This design was run with a modified .lib file in place of the original IHP SG13G2 PDK's. Gate delays, capacitances and power were changed (see the excerpt below), so these are not the results of the original IHP SG13G2. The PDK's .lef, .gds and wire RC files are unchanged.

$ cat src/rtl/mini_cpu_core.sv
// Multi-cycle parametrised core: ADD/LOAD/STORE/BRANCH with req/ack instruction fetch.
// Build option: define MP_BRANCH_COND_EN to make op 11 a BEQ (rs == rt); otherwise branches are unconditional.
module mini_cpu_core #(
  parameter int unsigned DATA_W     = 8,
  parameter int unsigned NREGS      = 4,
  parameter int unsigned DMEM_DEPTH = 32,
  parameter int unsigned PC_W       = 8,
  localparam int unsigned RA_W      = $clog2(NREGS),
  localparam int unsigned IW        = 2 + 3 * RA_W
) (
  input  logic              clock,
  input  logic              reset,
  output logic              imem_req,
  output logic [PC_W-1:0]   imem_addr,
  input  logic              imem_ack,
  input  logic [IW-1:0]     imem_data,
  output logic              wb_valid,
  output logic [DATA_W-1:0] wb_data,
  output logic [15:0]       retired
);

  localparam logic [1:0] S_FETCH = 2'd0;
  localparam logic [1:0] S_EXEC  = 2'd1;
  localparam logic [1:0] S_MEM   = 2'd2;
  localparam logic [1:0] S_WB    = 2'd3;

  localparam logic [1:0] OP_ADD   = 2'b00;
  localparam logic [1:0] OP_LOAD  = 2'b01;
  localparam logic [1:0] OP_STORE = 2'b10;
  localparam logic [1:0] OP_BR    = 2'b11;

  localparam int unsigned DM_AW = (DMEM_DEPTH > 1) ? $clog2(DMEM_DEPTH) : 1;

  logic [1:0]        state;
  logic [1:0]        state_nx;
  logic              req_q;
  logic [PC_W-1:0]   pc;
  logic [PC_W-1:0]   pc_nx;
  logic [IW-1:0]     ir;
  logic [DATA_W-1:0] mar;
  logic [DATA_W-1:0] mdr;
  logic [15:0]       retired_q;
  logic              wb_valid_q;
  logic [DATA_W-1:0] wb_data_q;

  logic [DATA_W-1:0] regs [NREGS];
  logic [DATA_W-1:0] dmem [DMEM_DEPTH];

  // Instruction decode
  logic [1:0]        op;
  logic [RA_W-1:0]   rs_a;
  logic [RA_W-1:0]   rt_a;
  logic [RA_W-1:0]   rd_a;
  logic [DATA_W-1:0] rs_val;
  logic [DATA_W-1:0] rt_val;
  logic [DATA_W-1:0] imm_d;
  logic [PC_W-1:0]   imm_pc;
  logic [DATA_W-1:0] alu;

  assign op     = ir[IW-1 -: 2];
  assign rs_a   = ir[IW-3 -: RA_W];
  assign rt_a   = ir[IW-3-RA_W -: RA_W];
  assign rd_a   = ir[RA_W-1:0];
  assign rs_val = regs[rs_a];
  assign rt_val = regs[rt_a];
  assign imm_d  = {{(DATA_W-RA_W){rd_a[RA_W-1]}}, rd_a};
  assign imm_pc = {{(PC_W-RA_W){rd_a[RA_W-1]}}, rd_a};
  assign alu    = rs_val + ((op == OP_ADD) ? rt_val : imm_d);

  // Data-memory range checks on the full address, so out-of-range never aliases
  logic alu_in_range;
  logic mar_in_range;
  assign alu_in_range = ((DATA_W+1)'(alu) < (DATA_W+1)'(DMEM_DEPTH));
  assign mar_in_range = ((DATA_W+1)'(mar) < (DATA_W+1)'(DMEM_DEPTH));

  logic br_taken;
`ifdef MP_BRANCH_COND_EN
  assign br_taken = (rs_val == rt_val);
`else
  assign br_taken = 1'b1;
`endif

  // Control strobes
  logic in_exec;
  logic fetch_fire;
  logic retire;
  logic wr_en;
  logic [RA_W-1:0]   wr_addr;
  logic [DATA_W-1:0] wr_data;
  logic st_en;

  assign in_exec    = (state == S_EXEC);
  assign fetch_fire = (state == S_FETCH) && req_q && imem_ack;
  assign retire     = (in_exec && (op != OP_LOAD)) || (state == S_WB);
  assign wr_en      = (in_exec && (op == OP_ADD)) || (state == S_WB);
  assign wr_addr    = (state == S_WB) ? rt_a : rd_a;
  assign wr_data    = (state == S_WB) ? mdr : alu;
  assign st_en      = in_exec && (op == OP_STORE) && alu_in_range;

  always_comb begin
    pc_nx = pc + PC_W'(1);
    if (in_exec && (op == OP_BR) && br_taken)
      pc_nx = pc + PC_W'(1) + imm_pc;
  end

  always_comb begin
    state_nx = state;
    case (state)
      S_FETCH: if (fetch_fire) state_nx = S_EXEC;
      S_EXEC:  state_nx = (op == OP_LOAD) ? S_MEM : S_FETCH;
      S_MEM:   state_nx = S_WB;
      S_WB:    state_nx = S_FETCH;
      default: state_nx = S_FETCH;
    endcase
  end

  // imem_req is registered so it stays low through the reset cycle
  always_ff @(posedge clock or posedge reset) begin
    if (reset) begin
      state      <= S_FETCH;
      req_q      <= 1'b0;
      pc         <= '0;
      ir         <= '0;
      mar        <= '0;
      mdr        <= '0;
      retired_q  <= '0;
      wb_valid_q <= 1'b0;
      wb_data_q  <= '0;
    end else begin
      state      <= state_nx;
      req_q      <= (state_nx == S_FETCH);
      wb_valid_q <= wr_en;
      if (fetch_fire)
        ir <= imem_data;
      if (in_exec)
        mar <= alu;
      if (state == S_MEM)
        mdr <= mar_in_range ? dmem[mar[DM_AW-1:0]] : '0;
      if (wr_en)
        wb_data_q <= wr_data;
      if (retire) begin
        retired_q <= retired_q + 16'd1;
        pc        <= pc_nx;
      end
    end
  end

  always_ff @(posedge clock or posedge reset) begin
    if (reset) begin
      for (int unsigned i = 0; i < NREGS; i++)
        regs[i] <= '0;
    end else if (wr_en) begin
      regs[wr_addr] <= wr_data;
    end
  end

  always_ff @(posedge clock or posedge reset) begin
    if (reset) begin
      for (int unsigned i = 0; i < DMEM_DEPTH; i++)
        dmem[i] <= DATA_W'(i);
    end else if (st_en) begin
      dmem[alu[DM_AW-1:0]] <= rt_val;
    end
  end

  assign imem_req  = req_q;
  assign imem_addr = pc;
  assign wb_valid  = wb_valid_q;
  assign wb_data   = wb_data_q;
  assign retired   = retired_q;

endmodule
$ cat config.mk
export PLATFORM = ihp-sg13g2
export DESIGN_NAME = mini_cpu_core
export DESIGN_NICKNAME = d
export VERILOG_FILES = /design/src/rtl/mini_cpu_core.sv
export SDC_FILE = /design/constraint.sdc
export NUM_CORES = 1
export LEC_CHECK = 0
export CAP_MARGIN = 40
export CORE_MARGIN = 22
export CORE_UTILIZATION = 50
export CTS_BUF_LIST = sg13g2_buf_16
export DETAILED_ROUTE_END_ITERATION = 8
export DONT_BUFFER_PORTS = 1
export LIB_FILES = /design/modified/sg13g2_stdcell_typ_1p20V_25C.lib
export PLACE_DENSITY = 0.69
export SETUP_SLACK_MARGIN = 0.3
export SLEW_MARGIN = 40
export SYNTH_ARGS = -nofsm -noshare
export SYNTH_HDL_FRONTEND = slang
export SYNTH_SLANG_ARGS = --single-unit
$ cat constraint.sdc
create_clock -name clock -period 8.1 [get_ports clock]
set_input_delay 0.81 -clock clock [delete_from_list [all_inputs] [get_ports clock]]
set_output_delay 0.81 -clock clock [all_outputs]
set_load 0.02 [all_outputs]
$ cat ihp-sg13g2_excerpts/config.mk
# Excerpt of ihp-sg13g2/config.mk
# The design's config.mk overrides what is set with ?=.
export DONT_USE_CELLS += \
sg13g2_lgcp_1 \
sg13g2_sighold \
sg13g2_slgcp_1 \
sg13g2_dfrbp_2
export MIN_ROUTING_LAYER    ?= Metal2
export MAX_ROUTING_LAYER    ?= Metal5
$ cat ihp-sg13g2_excerpts/tech.lef
# Excerpt of ihp-sg13g2/lef/sg13g2_tech.lef
LAYER Metal1
  TYPE ROUTING ;
  DIRECTION HORIZONTAL ;
  PITCH 0.42 ;
  WIDTH 0.16 ;
END Metal1
LAYER Metal2
  TYPE ROUTING ;
  DIRECTION VERTICAL ;
  PITCH 0.48 ;
  WIDTH 0.20 ;
END Metal2
LAYER Metal3
  TYPE ROUTING ;
  DIRECTION HORIZONTAL ;
  PITCH 0.42 ;
  WIDTH 0.20 ;
END Metal3
LAYER Metal4
  TYPE ROUTING ;
  DIRECTION VERTICAL ;
  PITCH 0.48 ;
  WIDTH 0.20 ;
END Metal4
LAYER Metal5
  TYPE ROUTING ;
  DIRECTION HORIZONTAL ;
  PITCH 0.42 ;
  WIDTH 0.20 ;
END Metal5
# Excerpt of ihp-sg13g2/lef/sg13g2_stdcell.lef
SITE CoreSite
  CLASS CORE ;
  SIZE 0.48 BY 3.78 ;
END CoreSite
$ cat ihp-sg13g2_excerpts/setRC.tcl
# Excerpt of ihp-sg13g2/setRC.tcl
# kohm/um and pF/um, for estimates until the routed wires are extracted.
set_layer_rc -layer Metal2 -resistance 2.53519E-03 -capacitance 1.69121E-04
set_layer_rc -layer Metal3 -resistance 1.54329E-03 -capacitance 1.82832E-04
set_layer_rc -layer Metal4 -resistance 6.31424E-04 -capacitance 1.66454E-04
set_layer_rc -layer Metal5 -resistance 6.84051E-04 -capacitance 8.57431E-05
set_wire_rc -signal -resistance 2.07259E-03 -capacitance 1.73072E-04
set_wire_rc -clock -resistance 2.48603E-03 -capacitance 1.44812E-04
$ cat ihp-sg13g2_excerpts/modified/cells.lib
/* modified .lib: these are not the original PDK's values */
/* Excerpt of the modified library that the flow read. It holds, for a selection of cell families,
   the type with the most instances after synthesis (run 1). It also covers part of the worst setup
   path after synthesis (run 1). Some of that path's arcs have their delay table, with only the
   index points near the path's slews and loads. Where several tables fit an arc's edges, the
   slowest sets its delay; tables that set no delay on this path are left out. Further tables are
   examples, with their first few index points only. Other cells, attributes and tables are omitted.
   */
/* /design/modified/sg13g2_stdcell_typ_1p20V_25C.lib (modified) */
library (sg13g2_stdcell_typ_1p20V_25C) {
  delay_model : table_lookup;
  capacitive_load_unit (1,pf);
  leakage_power_unit : "1pW";
  time_unit : "1ns";
  voltage_unit : "1V";
  input_threshold_pct_fall : 50;
  input_threshold_pct_rise : 50;
  nom_voltage : 1.2;
  output_threshold_pct_fall : 50;
  output_threshold_pct_rise : 50;
  slew_lower_threshold_pct_fall : 20;
  slew_lower_threshold_pct_rise : 20;
  slew_upper_threshold_pct_fall : 80;
  slew_upper_threshold_pct_rise : 80;
  power_lut_template (POWER_7x7ds1) {
    variable_1 : input_transition_time;
    variable_2 : total_output_net_capacitance;
  }
  lu_table_template (TIMING_DELAY_7x7ds1) {
    variable_1 : input_net_transition;
    variable_2 : total_output_net_capacitance;
  }
  power_lut_template (passive_POWER_7x1ds1) {
    variable_1 : input_transition_time;
  }
  cell (sg13g2_a21oi_1) {
    area : 9.072;
    cell_leakage_power : 82.4234;
    pin (Y) {
      direction : "output";
      function : "!((A1*A2)+B1)";
      timing () {
        related_pin : "A1";
        timing_sense : negative_unate;
        timing_type : combinational;
        cell_rise (TIMING_DELAY_7x7ds1) {
          index_1 ("0.0186, 0.0966");
          index_2 ("0.001, 0.0234, 0.039");
          values ( \
            "0.0379973, 0.144749, 0.217676", \
            "0.0588447, 0.171041, 0.244311" \
          );
        }
      }
    }
    pin (A1) {
      direction : "input";
      capacitance : 0.00286322;
      rise_capacitance : 0.00283662;
      fall_capacitance : 0.00288982;
    }
    pin (A2) {
      direction : "input";
      capacitance : 0.00289702;
      rise_capacitance : 0.00294103;
      fall_capacitance : 0.002853;
    }
    pin (B1) {
      direction : "input";
      capacitance : 0.00273438;
      rise_capacitance : 0.00280136;
      fall_capacitance : 0.0026674;
    }
  }
  cell (sg13g2_and2_1) {
    area : 9.072;
    cell_leakage_power : 93.5748;
    pin (X) {
      direction : "output";
      function : "(A*B)";
    }
    pin (A) {
      direction : "input";
      capacitance : 0.00282224;
      rise_capacitance : 0.00282425;
      fall_capacitance : 0.00282022;
    }
    pin (B) {
      direction : "input";
      capacitance : 0.00281509;
      rise_capacitance : 0.00287434;
      fall_capacitance : 0.00275584;
    }
  }
  cell (sg13g2_and4_1) {
    area : 14.5152;
    pin (X) {
      direction : "output";
      function : "(A*B*C*D)";
      timing () {
        related_pin : "B";
        timing_sense : positive_unate;
        timing_type : combinational;
        cell_rise (TIMING_DELAY_7x7ds1) {
          index_1 ("0.0186, 0.0966");
          index_2 ("0.001, 0.0234, 0.039");
          values ( \
            "0.158203, 0.261388, 0.317146", \
            "0.194737, 0.298276, 0.354619" \
          );
        }
      }
    }
    pin (A) {
      direction : "input";
      capacitance : 0.00263044;
      rise_capacitance : 0.0026156;
      fall_capacitance : 0.00264529;
    }
    pin (B) {
      direction : "input";
      capacitance : 0.00277033;
      rise_capacitance : 0.00280859;
      fall_capacitance : 0.00273205;
    }
    pin (C) {
      direction : "input";
      capacitance : 0.00276522;
      rise_capacitance : 0.00281382;
      fall_capacitance : 0.00271663;
    }
    pin (D) {
      direction : "input";
      capacitance : 0.00277406;
      rise_capacitance : 0.00283313;
      fall_capacitance : 0.00271497;
    }
  }
  cell (sg13g2_buf_1) {
    area : 7.2576;
    cell_leakage_power : 88.2536;
    pin (X) {
      direction : "output";
      function : "A";
      internal_power () {
        related_pin : "A";
        rise_power (POWER_7x7ds1) {
          index_1 ("0.0186, 0.0966, 0.174");
          index_2 ("0.001, 0.0234, 0.039");
          values ( \
            "0.0109717, 0.0117589, 0.0117387", \
            "0.0104507, 0.0110959, 0.0112433", \
            "0.0105236, 0.0109969, 0.0110135" \
          );
        }
      }
    }
    pin (A) {
      direction : "input";
      capacitance : 0.00212759;
      rise_capacitance : 0.00215517;
      fall_capacitance : 0.00210001;
    }
  }
  cell (sg13g2_buf_2) {
    area : 9.072;
    pin (X) {
      direction : "output";
      function : "A";
      timing () {
        related_pin : "A";
        timing_sense : positive_unate;
        timing_type : combinational;
        cell_rise (TIMING_DELAY_7x7ds1) {
          index_1 ("0.0186, 0.0966");
          index_2 ("0.001, 0.0468, 0.078");
          values ( \
            "0.0611144, 0.13756, 0.185264", \
            "0.101924, 0.179548, 0.2272" \
          );
        }
      }
    }
    pin (A) {
      direction : "input";
      capacitance : 0.0024621;
      rise_capacitance : 0.00250322;
      fall_capacitance : 0.00242099;
    }
  }
  cell (sg13g2_dfrbpq_1) {
    area : 48.9888;
    cell_leakage_power : 285.889;
    pin (Q) {
      direction : "output";
      function : "IQ";
      timing () {
        related_pin : "CLK";
        timing_sense : non_unate;
        timing_type : rising_edge;
        cell_rise (TIMING_DELAY_7x7ds1) {
          index_1 ("0.0186, 0.0966");
          index_2 ("0.001, 0.0234");
          values ( \
            "0.212584, 0.301316", \
            "0.263681, 0.353195" \
          );
        }
      }
    }
    pin (CLK) {
      direction : "input";
      capacitance : 0.00310204;
      rise_capacitance : 0.00332567;
      fall_capacitance : 0.00284114;
      internal_power () {
        rise_power (passive_POWER_7x1ds1) {
          index_1 ("0.0186, 0.0966");
          values ( \
            "0.0118201, 0.0114067" \
          );
        }
      }
    }
    pin (D) {
      direction : "input";
      capacitance : 0.00158997;
      rise_capacitance : 0.00157867;
      fall_capacitance : 0.00160129;
    }
    pin (RESET_B) {
      direction : "input";
      capacitance : 0.00569706;
      rise_capacitance : 0.00570818;
      fall_capacitance : 0.00568779;
    }
    ff (IQ,IQN) {
      clear : "RESET_B'";
      clocked_on : "CLK";
      next_state : "D";
    }
  }
  cell (sg13g2_inv_1) {
    area : 5.4432;
    cell_leakage_power : 40.9521;
    pin (Y) {
      direction : "output";
      function : "!(A)";
      timing () {
        related_pin : "A";
        timing_sense : negative_unate;
        timing_type : combinational;
        cell_rise (TIMING_DELAY_7x7ds1) {
          index_1 ("0.0186, 0.0966");
          index_2 ("0.001, 0.0234");
          values ( \
            "0.0195365, 0.0806521", \
            "0.0378417, 0.12101" \
          );
        }
      }
    }
    pin (A) {
      direction : "input";
      capacitance : 0.00278143;
      rise_capacitance : 0.00283162;
      fall_capacitance : 0.00273124;
    }
  }
  cell (sg13g2_mux2_1) {
    area : 18.144;
    cell_leakage_power : 115.779;
    pin (X) {
      direction : "output";
      function : "(!S*A0)+(S*A1)";
      timing () {
        related_pin : "S";
        timing_sense : negative_unate;
        timing_type : combinational;
        when : "(A0 * !A1)";
        cell_rise (TIMING_DELAY_7x7ds1) {
          index_1 ("0.0186, 0.0966");
          index_2 ("0.001, 0.0234");
          values ( \
            "0.107473, 0.171868", \
            "0.138443, 0.202934" \
          );
        }
      }
      internal_power () {
        related_pin : "S";
        rise_power (POWER_7x7ds1) {
          index_1 ("0.0186, 0.0966");
          index_2 ("0.001, 0.0234, 0.039");
          values ( \
            "0.0107106, 0.0111597, 0.0111921", \
            "0.0106028, 0.0110291, 0.0110981" \
          );
        }
      }
    }
    pin (A0) {
      direction : "input";
      capacitance : 0.00289177;
      rise_capacitance : 0.00293593;
      fall_capacitance : 0.0028476;
    }
    pin (A1) {
      direction : "input";
      capacitance : 0.00299999;
      rise_capacitance : 0.00304398;
      fall_capacitance : 0.00295601;
    }
    pin (S) {
      direction : "input";
      capacitance : 0.00525232;
      rise_capacitance : 0.00530045;
      fall_capacitance : 0.00520419;
    }
  }
  cell (sg13g2_nand2_1) {
    area : 7.2576;
    cell_leakage_power : 65.8089;
    pin (Y) {
      direction : "output";
      function : "!(A*B)";
    }
    pin (A) {
      direction : "input";
      capacitance : 0.00245304;
      rise_capacitance : 0.00248849;
      fall_capacitance : 0.00241759;
    }
    pin (B) {
      direction : "input";
      capacitance : 0.0025314;
      rise_capacitance : 0.00263163;
      fall_capacitance : 0.00243117;
    }
  }
  cell (sg13g2_nand3_1) {
    area : 9.072;
    pin (Y) {
      direction : "output";
      function : "!(A*B*C)";
      timing () {
        related_pin : "B";
        timing_sense : negative_unate;
        timing_type : combinational;
        cell_rise (TIMING_DELAY_7x7ds1) {
          index_1 ("0.0186, 0.0966, 0.174");
          index_2 ("0.001, 0.0234");
          values ( \
            "0.0413521, 0.130333", \
            "0.0798658, 0.190992", \
            "0.100982, 0.239967" \
          );
        }
      }
    }
    pin (A) {
      direction : "input";
      capacitance : 0.0024478;
      rise_capacitance : 0.00247838;
      fall_capacitance : 0.00241723;
    }
    pin (B) {
      direction : "input";
      capacitance : 0.00255807;
      rise_capacitance : 0.00264767;
      fall_capacitance : 0.00246846;
    }
    pin (C) {
      direction : "input";
      capacitance : 0.00253229;
      rise_capacitance : 0.00263521;
      fall_capacitance : 0.00242938;
    }
  }
  cell (sg13g2_nor2_1) {
    area : 7.2576;
    cell_leakage_power : 41.4618;
    pin (Y) {
      direction : "output";
      function : "!(A+B)";
      timing () {
        related_pin : "A";
        timing_sense : negative_unate;
        timing_type : combinational;
        cell_rise (TIMING_DELAY_7x7ds1) {
          index_1 ("0.0186, 0.0966");
          index_2 ("0.001, 0.0234, 0.039");
          values ( \
            "0.0348168, 0.143521, 0.218038", \
            "0.0544568, 0.169353, 0.24412" \
          );
        }
      }
    }
    pin (A) {
      direction : "input";
      capacitance : 0.00291905;
      rise_capacitance : 0.00289169;
      fall_capacitance : 0.00294641;
    }
    pin (B) {
      direction : "input";
      capacitance : 0.0028023;
      rise_capacitance : 0.00287306;
      fall_capacitance : 0.00273153;
    }
  }
  cell (sg13g2_o21ai_1) {
    area : 9.072;
    cell_leakage_power : 73.4512;
    pin (Y) {
      direction : "output";
      function : "!((A1+A2)*B1)";
      timing () {
        related_pin : "B1";
        timing_sense : negative_unate;
        timing_type : combinational;
        when : "(!A1 * A2)";
        cell_rise (TIMING_DELAY_7x7ds1) {
          index_1 ("0.0186, 0.0966");
          index_2 ("0.001, 0.0234, 0.039");
          values ( \
            "0.0288324, 0.114249, 0.171766", \
            "0.0549912, 0.161982, 0.220749" \
          );
        }
      }
    }
    pin (A1) {
      direction : "input";
      capacitance : 0.00262981;
      rise_capacitance : 0.00270206;
      fall_capacitance : 0.00255756;
    }
    pin (A2) {
      direction : "input";
      capacitance : 0.00260567;
      rise_capacitance : 0.00275148;
      fall_capacitance : 0.00245985;
    }
    pin (B1) {
      direction : "input";
      capacitance : 0.00250351;
      rise_capacitance : 0.0025737;
      fall_capacitance : 0.00243332;
    }
  }
  cell (sg13g2_or2_1) {
    area : 9.072;
    cell_leakage_power : 64.3412;
    pin (X) {
      direction : "output";
      function : "(A+B)";
    }
    pin (A) {
      direction : "input";
      capacitance : 0.002765;
      rise_capacitance : 0.00275442;
      fall_capacitance : 0.00277557;
    }
    pin (B) {
      direction : "input";
      capacitance : 0.00257277;
      rise_capacitance : 0.00263084;
      fall_capacitance : 0.0025147;
    }
  }
  cell (sg13g2_or3_1) {
    area : 12.7008;
    pin (X) {
      direction : "output";
      function : "(A+B+C)";
      timing () {
        related_pin : "B";
        timing_sense : positive_unate;
        timing_type : combinational;
        cell_fall (TIMING_DELAY_7x7ds1) {
          index_1 ("0.0186, 0.0966");
          index_2 ("0.001, 0.0234");
          values ( \
            "0.172944, 0.274177", \
            "0.210967, 0.312561" \
          );
        }
      }
    }
    pin (A) {
      direction : "input";
      capacitance : 0.00290554;
      rise_capacitance : 0.00291739;
      fall_capacitance : 0.0028937;
    }
    pin (B) {
      direction : "input";
      capacitance : 0.00283095;
      rise_capacitance : 0.00287211;
      fall_capacitance : 0.00278979;
    }
    pin (C) {
      direction : "input";
      capacitance : 0.00269145;
      rise_capacitance : 0.00279932;
      fall_capacitance : 0.00258359;
    }
  }
  cell (sg13g2_xnor2_1) {
    area : 14.5152;
    cell_leakage_power : 109.07;
    pin (Y) {
      direction : "output";
      function : "!(A^B)";
      timing () {
        related_pin : "A";
        timing_sense : non_unate;
        timing_type : combinational;
        cell_rise (TIMING_DELAY_7x7ds1) {
          index_1 ("0.0186, 0.0966");
          index_2 ("0.001, 0.0234, 0.039");
          values ( \
            "0.0543961, 0.186415, 0.276347", \
            "0.0819378, 0.218583, 0.308879" \
          );
        }
      }
    }
    pin (A) {
      direction : "input";
      capacitance : 0.00500339;
      rise_capacitance : 0.00503293;
      fall_capacitance : 0.00497385;
    }
    pin (B) {
      direction : "input";
      capacitance : 0.0045286;
      rise_capacitance : 0.00454755;
      fall_capacitance : 0.00450964;
    }
  }
}
Results with the modified .lib:
The excerpt's cells in the synthesized netlist (run 1)
Cells by type: dfrbpq_1 (count 348, total area 17048.1 um^2); mux2_1 (count 321, total area 5824.2 um^2); buf_1 (count 89, total area 645.9 um^2); nand2_1 (count 53, total area 384.7 um^2); inv_1 (count 49, total area 266.7 um^2); a21oi_1 (count 44, total area 399.2 um^2); o21ai_1 (count 35, total area 317.5 um^2); xnor2_1 (count 27, total area 391.9 um^2); nor2_1 (count 25, total area 181.4 um^2); nand3_1 (count 24, total area 217.7 um^2); buf_2 (count 9, total area 81.6 um^2); or2_1 (count 7, total area 63.5 um^2); and2_1 (count 5, total area 45.4 um^2); or3_1 (count 4, total area 50.8 um^2); and4_1 (count 2, total area 29.0 um^2); other types (20) (count 267, total area 6237.9 um^2); total (count 1309, total area 32185.6 um^2).

Worst setup path after synthesis (run 1), arc by arc
OpenSTA, ideal clock, no wires.

Path type: reg-to-reg. Clock arrival at the launching flip-flop: 0.0000 ns.

Arc by arc: dfrbpq_1 (pins CLK to Q, transitions rise to rise, input slew 0.0000 ns, fanout 1, output load 0.0163 pF, arc delay 0.2609 ns, arrival at the output 0.2609 ns); buf_16 (pins A to X, transitions rise to rise, input slew 0.1032 ns, fanout 9, output load 0.0848 pF, arc delay 0.1227 ns, arrival at the output 0.3836 ns); mux4_1 (pins S0 to X, transitions rise to fall, input slew 0.0417 ns, fanout 1, output load 0.0079 pF, arc delay 0.2153 ns, arrival at the output 0.5989 ns); buf_8 (pins A to X, transitions fall to fall, input slew 0.0498 ns, fanout 7, output load 0.0236 pF, arc delay 0.0937 ns, arrival at the output 0.6926 ns); or3_1 (pins B to X, transitions fall to fall, input slew 0.0278 ns, fanout 1, output load 0.0025 pF, arc delay 0.1840 ns, arrival at the output 0.8766 ns); nand3_1 (pins B to Y, transitions fall to rise, input slew 0.0442 ns, fanout 2, output load 0.0054 pF, arc delay 0.0731 ns, arrival at the output 0.9498 ns); and4_1 (pins B to X, transitions rise to rise, input slew 0.0748 ns, fanout 2, output load 0.0055 pF, arc delay 0.2053 ns, arrival at the output 1.1551 ns); nand2_1 (pins B to Y, transitions rise to fall, input slew 0.0609 ns, fanout 1, output load 0.0024 pF, arc delay 0.0767 ns, arrival at the output 1.2318 ns); o21ai_1 (pins B1 to Y, transitions fall to rise, input slew 0.0436 ns, fanout 1, output load 0.0025 pF, arc delay 0.0434 ns, arrival at the output 1.2752 ns); buf_2 (pins A to X, transitions rise to rise, input slew 0.0695 ns, fanout 3, output load 0.0132 pF, arc delay 0.1083 ns, arrival at the output 1.3835 ns); mux2_1 (pins S to X, transitions rise to fall, input slew 0.0441 ns, fanout 1, output load 0.0079 pF, arc delay 0.1580 ns, arrival at the output 1.5415 ns); buf_8 (pins A to X, transitions fall to fall, input slew 0.0459 ns, fanout 5, output load 0.0374 pF, arc delay 0.0970 ns, arrival at the output 1.6385 ns); buf_16 (pins A to X, transitions fall to fall, input slew 0.0330 ns, fanout 10, output load 0.0532 pF, arc delay 0.0864 ns, arrival at the output 1.7249 ns); or3_1 (pins A to X, transitions fall to fall, input slew 0.0287 ns, fanout 1, output load 0.0079 pF, arc delay 0.2155 ns, arrival at the output 1.9404 ns); buf_8 (pins A to X, transitions fall to fall, input slew 0.0662 ns, fanout 8, output load 0.0416 pF, arc delay 0.1092 ns, arrival at the output 2.0496 ns); mux2_1 (pins S to X, transitions fall to rise, input slew 0.0354 ns, fanout 1, output load 0.0016 pF, arc delay 0.1158 ns, arrival at the output 2.1654 ns).

Data arrival time: 2.1654 ns. Required time: 7.9401 ns. Setup slack: 5.7747 ns.

Results with the modified .lib:
==> flow_summary_export.csv, run 1 <==
group,metric,value,unit
floorplan,io-pin-count,45,
floorplan,core.rowCount,66,
floorplan,die_h,297.7,um
floorplan,n_tap_cell,0,
route,avg_vias_per_cell,7.427,
sta,layout_min_cycle_time,3604,ps
route,drc,0,
outcome,status,"complete, no violations",
grt,metal3_usage,13.06,%
cts,cts.root.buffer_cell,"buf_16",
sta,count_of_final_setup_violators,0,
grt,grt_usage,7.888,%
cts,cts-htree-levels,3,
critical_path,cp.arrival,3730,ps
floorplan,core_outline_area,63230,um2
grt,antenna_violations_before_repair,0,
synth,ys_warn_count,1,
grt,grt_pass1_wl,82170,um
critical_path,crit_slowest_cell,"nand3b_1",
sta,fin_skew,6.707,ps
floorplan,initial_core_util,50.90,%
route,drt.antenna.violating_nets,0,
cts,post_cts_resized,0,
final_layout,syn2layout_area_growth,5.192,%
critical_path,crit_path_start_kind,"flip-flop",
final_layout,n_antenna_cell,0,
grt,global_route.overflow_total,0,
sta,grt_setup_unrepaired,"no",
pwr,overall_power_after_layout,8.334,mW
route,vias,10070,
grt,gr-max-usage-layer,"Metal2",
placement,detailed_place_hpwl,39780,um
synth,synth_ff_type,"dfrbpq_1",
final_layout,final_layout_size_suffix_gt1_share,6.195,%
synth,syn_area,32190,um2
critical_path,cp_max_fo,8,
sta,fmaxAchievable,277.5,MHz
run,cap_violations,0,
route,avgRoutedWirePerCell,39.68,um
cts,post_cts_hold_buffer_count,0,
floorplan,die_x,297.7,um
route,postRouteWirelength,53810,um
synth,synth_unique_cells,35,
critical_path,timing.setup.critical_path_class,"reg2reg",
synth,synth.yosys.seq_area_share,52.97,%
placement,portBuffers,0,
critical_path,critical_path.endpoint_type,"flip-flop",
critical_path,timing.critical_path.cells,"buf_1 > mux4_1 > or3_1 > nand3_1 > nand4_1 > a21oi_1 > xnor2_1 > buf_1 > nand3b_1 > nor4_2 > mux2_1",
cts,post-cts-setup-buffers,0,
grt,vias_in_the_first_global_route,10930,
synth,syn-num-nets,1320,
synth,gate_count_after_technology_mapping,1309,
cts,cts.sinks,348,
critical_path,cp_data_required_time,8230,ps
critical_path,path_common_cell,"buf_1",
sta,final.period_utilization,44.49,%
pwr,vdd.ir_drop.worst,8423,uV
hold_path,worst_hold_path_type,"reg2reg",
grt,grt_max_degree,9,
pwr,leak_pwr,1336,nW
final_layout,design.final.nets,1364,
critical_path,cpPeakStageDelay,640,ps
sta,final_hold_viol_count,0,
route,detail_route.first_pass.iterations,4,
sta,worstMarginPinSlew,884.3,ps
cts,cts_inserted_buffers,53,
sta,max_fanout_violation_count,0,
pwr,powerDensity,246.2,nW/um2
grt,groute.layer.metal4.usage,0.07740,%
sta,finalMaxSlewViolations,0,
placement,gp_congestion,0.4852,
synth,ys_ff_latch,348,
sta,timing.slew.headroom,64.73,%
cts,clkLatencyLatePin,300,ps
cts,clock_tree_from_tritoncts,"built",
cts,clock_transition_time_at_the_flip_flop_clock_pins_of_the_worst_setup_and_hold_paths,30,ps
synth,mapped_avg_cell_area,24.59,um2
route,detail_route.iter0.violations,409,
floorplan,die_area,88630,um2
grt,globalRoutemetal2Util,19.01,%
cts,clockBufferDepth,3,
sta,setup-tns-final,0,ps
state kept, by name (all words and copies together), names as in the netlist:
| signal | cells |
|---|---|
| imem_req | 1 |
| ir | 8 |
| regs | 32 |
| retired | 16 |
| wb_data | 8 |
| mar | 8 |
| mdr | 8 |
| imem_addr | 8 |
| state | 2 |
| dmem | 256 |
| wb_valid | 1 |
kinds of logic after synthesis:
group	share of synthesized area (%)
AND/OR/NAND/NOR	6.460
flip-flops	52.97
XOR/XNOR	1.894
AO/OA/AOI/OAI	2.401
buffers and inverters	7.109
multiplexers	29.17
worst max-delay path, delay by kind of cell (launching register included):
| family | cells | cell delay, ps |
|---|---|---|
| simple gates | 5 | 1770 |
| mux | 2 | 620 |
| buf+inv | 2 | 520 |
| flops | 1 | 340 |
| xor+xnor | 1 | 100 |
| compound gates | 1 | 90 |
path summary, 6_finish.rpt:
path,startpoint,end,slack [ps],cells after the start
min in group asynchronous,reset,wb_data[1],820,1
min,mar[7],mar[7],390,2
max in group asynchronous,reset,dmem[165],5550,7
max,ir[4],dmem[64],4500,11
min reg2reg,mar[7],mar[7],390,2
max reg2reg,ir[4],dmem[64],4500,11
metrics by stage:
step                      std cells  util [%]  hold WS, ps  cell area, um2  setup WS, ps
after detailed placement       1298     49.44        374.1           31260          4564
after floorplan                1309         -        350.6           32190         412.4
after CTS                      1356     53.55        385.0           33860          4552
after global placement         1298     49.44        366.3           31260          4615
after global routing           1356     53.55        396.8           33860          4280
final                          1356     53.55        386.5           33860          4496
layout make-up:
cell class / count / area, um2
Clock buffer: 57 / 2586
Clock inverter: 1 / 10.89
Fill cell: 3097 / 29370
Inverter: 49 / 266.7
Multi-Input combinational cell: 750 / 12850
Sequential cell: 348 / 17050
Timing Repair Buffer: 151 / 1096
layout by cell type, fill, tap and decap left out, types with 15 or more instances in the layout:
cell | Yosys | layout
buf_1 | 89 | 151
nor2_1 | 25 | 25
xor2_1 | 15 | 15
a21oi_1 | 44 | 44
nand2_1 | 53 | 53
xnor2_1 | 27 | 27
o21ai_1 | 35 | 35
nor4_2 | 15 | 15
dfrbpq_1 | 348 | 348
mux4_1 | 93 | 93
inv_1 | 49 | 49
nand3_1 | 24 | 24
mux2_1 | 321 | 321
nor3_1 | 21 | 21
buf_16 | 3 | 57
cell usage after synthesis, drive strengths merged, types with 2 or more instances:
library cell / number / area, um2
a21oi: 44 / 399.2
inv: 49 / 266.7
nand4: 4 / 43.55
nor3: 25 / 255.8
or2: 7 / 63.50
nor2: 28 / 214.1
buf: 162 / 2021
nor2b: 14 / 127.0
mux4: 93 / 3544
nand2: 53 / 384.7
nand3: 24 / 217.7
nand2b: 15 / 141.5
dfrbpq: 348 / 17050
a21o: 3 / 41.73
mux2: 322 / 5844
or3: 4 / 50.80
xor2: 15 / 217.7
xnor2: 27 / 391.9
nor4: 15 / 326.6
o21ai: 35 / 317.5
nand3b: 12 / 152.4
and2: 5 / 45.36
and4: 2 / 29.03
layer usage:
| metal | wire length (um) | vias up |
|---|---|---|
| Metal1 | - | 5100 |
| Metal2 | 28230 | 4847 |
| Metal3 | 24810 | 124 |
| Metal4 | 766 | 0 |
| Metal5 | 0 | - |
power by group:
| part | switching (mW) | internal [mW] |
|---|---|---|
| clock network | 0.520 | 1.96 |
| logic | 1.23 | 1.32 |
| registers | 0.221 | 3.08 |
(Power assumes the default switching activity.)
==> inputs of run 2 (changes only) <==
- clock period: 8.1 -> 2.9 ns (I/O delays scaled with it)
Results with the modified .lib:
==> run 2 against run 1 <==
  * Sequential cell count did not move
  * Critical path depth up 1
  * Non-clock buffer count grew 87
  * Total power grew to 2.9 times the previous value
  * First-iteration DRC count up 9.3%
  * Via count increased by 3.9%
  * Largest cell class unchanged
  * Cell count rose by 6.4%
  * Global-route usage increased by 0.29 points
==> flow_summary_export.csv, run 2 (synthesis results as in run 1) <==
group,metric,value,unit
outcome,status,"complete, no violations",
sta,fin_skew,11.13,ps
hold_path,hold_start,"imem_data[0]",
floorplan,die_area,88630,um2
final_layout,mostFrequentLayoutCell,"dfrbpq_1",
sta,worstMarginPinSlew,464.0,ps
floorplan,io-pin-count,45,
final_layout,n_antenna_cell,0,
route,detail_route.iter0.violations,447,
sta,layout_min_cycle_time,2506,ps
critical_path,critical_path.endpoint_type,"flip-flop",
floorplan,initial_core_util,50.90,%
hold_path,number_of_instances_on_the_worst_hold_path,1,
placement,detailed_place_hpwl,40730,um
cts,cts.root.buffer_cell,"buf_16",
placement,gp_congestion,0.4838,
sta,fmaxAchievable,399.0,MHz
route,drt.antenna.violating_nets,0,
critical_path,r2r_end,"dmem[19]",
grt,vias_in_the_first_global_route,11330,
sta,count_of_final_setup_violators,0,
grt,grt_usage,8.182,%
route,vias,10460,
hold_path,worst_case_hold_path_end_point,"ir[0]",
placement,placed_cells,1347,
sta,timing.slew.headroom,81.49,%
cts,clockBufferDepth,3,
critical_path,timing.critical_path.cells,"buf_8 > mux4_1 > mux2_2 > a21o_2 > and2_2 > o21ai_1 > xnor2_1 > buf_2 > or2_2 > or3_2 > buf_8 > mux2_1",
final_layout,stdcell_count,1443,
floorplan,core_outline_area,63230,um2
route,detail_route.first_pass.iterations,4,
sta,grt_setup_unrepaired,"yes",
grt,antenna_violations_before_repair,0,
final_layout,regMostFlops,"dmem",
hold_path,worst_hold_path_type,"in2reg",
run,cap_violations,0,
cts,cts.sinks,348,
placement,portBuffers,0,
critical_path,cp_max_fo,8,
critical_path,cp_data_required_time,3030,ps
critical_path,cpPeakStageDelay,350,ps
cts,clkLatencyLatePin,300,ps
floorplan,core.rowCount,66,
grt,global_route.overflow_total,0,
final_layout,design.final.nets,1451,
cts,cts_inserted_buffers,53,
critical_path,worst-r2r-setup-slack,390,ps
critical_path,timing.setup.critical_path_class,"reg2reg",
pwr,leak_pwr,1306,nW
final_layout,largest_register_ffs,256,
route,postRouteWirelength,55590,um
grt,grt_max_degree,9,
critical_path,path_common_cell,"buf_8",
sta,setup-tns-final,0,ps
critical_path,crit_slowest_cell,"dfrbpq_2",
floorplan,n_tap_cell,0,
cts,clock_tree_from_tritoncts,"built",
final_layout,final_layout_size_suffix_gt1_share,11.23,%
cts,cts-htree-levels,3,
floorplan,die_h,297.7,um
route,avg_vias_per_cell,7.250,
pwr,powerDensity,691.8,nW/um2
critical_path,r2r_cells,12,
sta,hold_slack,128.3,ps
final_layout,mostFrequentLayoutCells,"dfrbpq_1 (343), mux2_1 (319), buf_1 (175)",
critical_path,cp.arrival,2640,ps
route,drc,0,
grt,grt_pass1_wl,84790,um
pwr,vdd.ir_drop.worst,7992,uV
critical_path,crit_path_start_kind,"flip-flop",
sta,finalMaxSlewViolations,0,
sta,max_fanout_violation_count,0,
final_layout,syn2layout_area_growth,8.693,%
critical_path,rr_startpoint,"ir[2]",
sta,final.period_utilization,86.43,%
route,avgRoutedWirePerCell,38.52,um
sta,final_hold_viol_count,0,
cts,clock_transition_time_at_the_flip_flop_clock_pins_of_the_worst_setup_and_hold_paths,30,ps
floorplan,die_x,297.7,um
==> run 2: cell types whose count changed in the layout (fill, tap and decap cells not counted), moves of 3 or more <==
cell / delta
buf_2: +25
buf_1: +24
buf_4: +23
buf_8: +15
dfrbpq_1: -5
dfrbpq_2: +5
or3_1: -3
or3_2: +3
==> run 2: repair_timing <==
| action | CTS | global route |
|---|---|---|
| cloned | 0 | 0 |
| hold buffers | 0 | 0 |
| resized for setup | 19 | 44 |
| pin swaps | 9 | 11 |
| setup buffers | 19 | 19 |
| endpoints found under the setup margin | 256 | 254 |
==> run 2: power by group <==
group / total [mW] / internal, mW / switching [mW]
logic: 8.01 / 4.43 / 3.59
registers: 9.25 / 8.61 / 0.641
clock network: 6.94 / 5.49 / 1.45
total: 24.2 / 18.5 / 5.68
==> run 2: final cells by class <==
class | count | area (um2)
inverters | 49 | 272.2
repair buffers | 238 | 2185
clock inverters | 1 | 10.89
clock buffers | 57 | 2586
fillers | 3054 | 28240
multi-input cells | 750 | 12870
flip-flops and latches | 348 | 17060
==> run 2: worst max path at each step <==
stage	slack, ps	end	startpoint	cells after the start
detailed placement	-90	dmem[158]	ir[2]	9
CTS	310	dmem[19]	ir[2]	12
finish	390	dmem[19]	ir[2]	12
floorplan	570	dmem[144]	ir[4]	15
global route	270	dmem[127]	ir[4]	13
global placement	-50	dmem[149]	ir[2]	9
==> run 2: critical path: cells and delay by family, from the launching register on <==
kind                   cells  cell delay [ps]
AO/OA/AOI/OAI              2              240
AND/OR/NAND/NOR            3              690
buffers and inverters      3              380
multiplexers               3              510
XOR/XNOR                   1              180
flip-flops                 1              350
==> run 2: per-layer routing <==
layer / global-route usage [%] / routed length, um / vias to the layer above
Metal3: 13.69 / 25880 / 148
Metal5: 0 / 2 / -
Metal4: 0.1306 / 1073 / 2
Metal2: 19.49 / 28640 / 5045
Metal1: - / - / 5267
==> run 2: metrics by stage <==
stage	cell area (um2)	util, %	total power, mW	setup slack, ps
after floorplan	32190	-	16.60	574.7
after global placement	31730	50.18	16.52	-51.97
after detailed placement	31730	50.18	16.63	-92.45
after CTS	34600	54.72	23.78	311.3
after global routing	34980	55.33	25.03	270.4
final	34980	55.33	24.20	393.6
==> inputs of run 3 (changes only) <==
- CTS_BUF_LIST: sg13g2_buf_16 -> sg13g2_buf_8
Results with the modified .lib:
==> run 3 against run 2 <==
  * Fmax down 0.96%
  * Clock power down 42%
  * Via count up 0.25%
  * Routed wire length about the same
  * Non-clock buffer count up 2
  * Final area down 3.1%
  * Clock-buffer cell count unchanged
  * Sequential share of layout area up 1.6 points
  * Core utilization down 1.7 points
==> flow_summary_export.csv, run 3 (synthesis results as in run 1) <==
group,metric,value,unit
critical_path,critical_path.endpoint_type,"flip-flop",
critical_path,cp_data_required_time,3070,ps
final_layout,final_util,53.60,%
critical_path,r2r_end,"dmem[20]",
floorplan,core.rowCount,66,
critical_path,crit_path_start_kind,"flip-flop",
cts,clkLatencyLatePin,330,ps
critical_path,r2r_cells,12,
hold_path,worst_hold_path_type,"in2reg",
pwr,p_int,15.84,mW
floorplan,core_outline_area,63230,um2
grt,antenna_violations_before_repair,0,
cts,post_cts_hold_buffer_count,0,
critical_path,rr_startpoint,"ir[2]",
grt,grt_max_degree,9,
route,drc,0,
placement,portBuffers,0,
sta,worstMarginPinSlew,477.1,ps
sta,count_of_final_setup_violators,0,
route,vias,10490,
pwr,share_clk_of_total_power,18.8,%
floorplan,io-pin-count,45,
final_layout,design.final.nets,1453,
final_layout,mostFrequentLayoutCells,"dfrbpq_1 (344), mux2_1 (319), buf_1 (176)",
floorplan,die_area,88630,um2
critical_path,cp_max_fo,8,
sta,fmaxAchievable,395.2,MHz
grt,metal3_usage,13.73,%
final_layout,mostFrequentLayoutCell,"dfrbpq_1",
sta,post-route-worst-setup-slack,369.4,ps
pwr,switching_share,25.71,%
pwr,powerDensity,629.2,nW/um2
floorplan,die_h,297.7,um
final_layout,syn2layout_area_growth,5.299,%
route,detail_route.iter0.violations,408,
sta,timing.slew.headroom,80.97,%
final_layout,layout.area.seq,17060,um2
grt,global_route.overflow_total,0,
pwr,vdd.ir_drop.worst,13940,uV
cts,cts_inserted_buffers,53,
critical_path,cpPeakStageDelay,320,ps
cts,clock_transition_time_at_the_flip_flop_clock_pins_of_the_worst_setup_and_hold_paths,40,ps
pwr,seq_power_share,43.2,%
sta,max_fanout_violation_count,0,
route,drt.antenna.violating_nets,0,
sta,finalMaxSlewViolations,0,
pwr,leak_pwr,1320,nW
grt,grt_usage,8.152,%
sta,layout_min_cycle_time,2531,ps
critical_path,cp.arrival,2700,ps
pwr,power.combinational.fraction,38.0,%
floorplan,die_x,297.7,um
final_layout,final_layout_size_suffix_gt1_share,11.14,%
final_layout,regMostFlops,"dmem",
route,detail_route.first_pass.iterations,5,
hold_path,number_of_instances_on_the_worst_hold_path,1,
grt,groute.layer.metal4.usage,0.1306,%
critical_path,timing.critical_path.cells,"buf_2 > mux4_1 > mux2_2 > a21o_2 > and2_1 > o21ai_1 > xnor2_1 > buf_2 > or2_2 > or3_2 > buf_8 > mux2_1",
critical_path,worst-r2r-setup-slack,370,ps
sta,final.period_utilization,87.26,%
cts,clockBufferDepth,3,
floorplan,n_tap_cell,0,
hold_path,worst_case_hold_path_end_point,"ir[0]",
hold_path,hold_start,"imem_data[0]",
critical_path,timing.setup.critical_path_class,"reg2reg",
final_layout,largest_register_ffs,256,
route,avgRoutedWirePerCell,38.49,um
sta,final_hold_viol_count,0,
critical_path,crit_start,"ir[2]",
grt,grt_pass1_wl,84590,um
critical_path,crit_slowest_cell,"dfrbpq_2",
route,postRouteWirelength,55620,um
grt,globalRoutemetal2Util,19.29,%
placement,preCtsSetupSlack,-92.45,ps
placement,gp_congestion,0.4838,
critical_path,path_common_cell,"buf_2",
cts,cts-htree-levels,3,
pwr,power.net_switching,5.483,mW
final_layout,n_antenna_cell,0,
grt,vias_in_the_first_global_route,11310,
sta,fin_skew,15.49,ps
outcome,status,"complete, no violations",
floorplan,initial_core_util,50.90,%
final_layout,fillCellCount,3158,
cts,cts.sinks,348,
run,cap_violations,0,
final_layout,multi_input_comb_area,12880,um2
cts,cts.root.buffer_cell,"buf_8",
sta,grt_setup_unrepaired,"yes",
grt,gr-max-usage-layer,"Metal2",
cts,clock_tree_from_tritoncts,"built",
route,avg_vias_per_cell,7.258,
placement,detailed_place_hpwl,40730,um
[run 3: worst max-delay path by stage]
stage                            to  cells past startpoint
final                      dmem[20]                     12
after global placement    dmem[149]                      9
after global routing       dmem[23]                     12
after detailed placement  dmem[158]                      9
after CTS                  dmem[69]                     12
after floorplan           dmem[144]                     15
[run 3: routing by layer]
layer	wire length, um	up-vias	part of all wire (%)
Metal3	25720	143	46
Metal4	1097	3	2.0
Metal2	28780	5065	52
Metal5	24	-	0.043
Metal1	-	5277	-
[run 3: per-stage QoR]
stage	total power, mW	instance area (um2)	cells	hold WS (ps)	TNS (ps)
CTS	20.82	33360	1424	51.03	0
detailed placement	16.63	31730	1347	373.5	-1893
global placement	16.52	31730	1347	366.2	-779.8
floorplan	16.60	32190	1309	350.6	0
global route	22.14	33890	1445	46.09	0
finish	21.32	33890	1445	97.55	0
[run 3: area by class of cell]
type / count / share of cell area, %
Timing Repair Buffer: 240 / 6.885
Inverter: 49 / 0.8030
Clock buffer: 57 / 3.967
Multi-Input combinational cell: 750 / 37.99
Clock inverter: 1 / 0.03212
Sequential cell: 348 / 50.32
[run 3: worst max-delay path: cells and delay by family (launching register included)]
kind / cells / cell delay [ps]
flip-flops: 1 / 320
AO/OA/AOI/OAI: 2 / 260
AND/OR/NAND/NOR: 3 / 690
XOR/XNOR: 1 / 180
buffers and inverters: 3 / 390
multiplexers: 3 / 520
[run 3: power by group through the flow]
stage	logic [mW]	registers (mW)	clock network, mW
floorplan	7.57	9.03	0
global placement	7.22	9.29	0
detailed placement	7.32	9.31	0
CTS	7.57	9.23	4.03
global route	8.63	9.32	4.19
finish	8.09	9.22	4.01
[run 3: what timing repair did]
| item | CTS | global route |
|---|---|---|
| resized for setup | 20 | 55 |
| pin swaps | 9 | 11 |
| endpoints found under the setup margin | 256 | 254 |
| gates cloned | 0 | 0 |
| setup buffers | 19 | 21 |
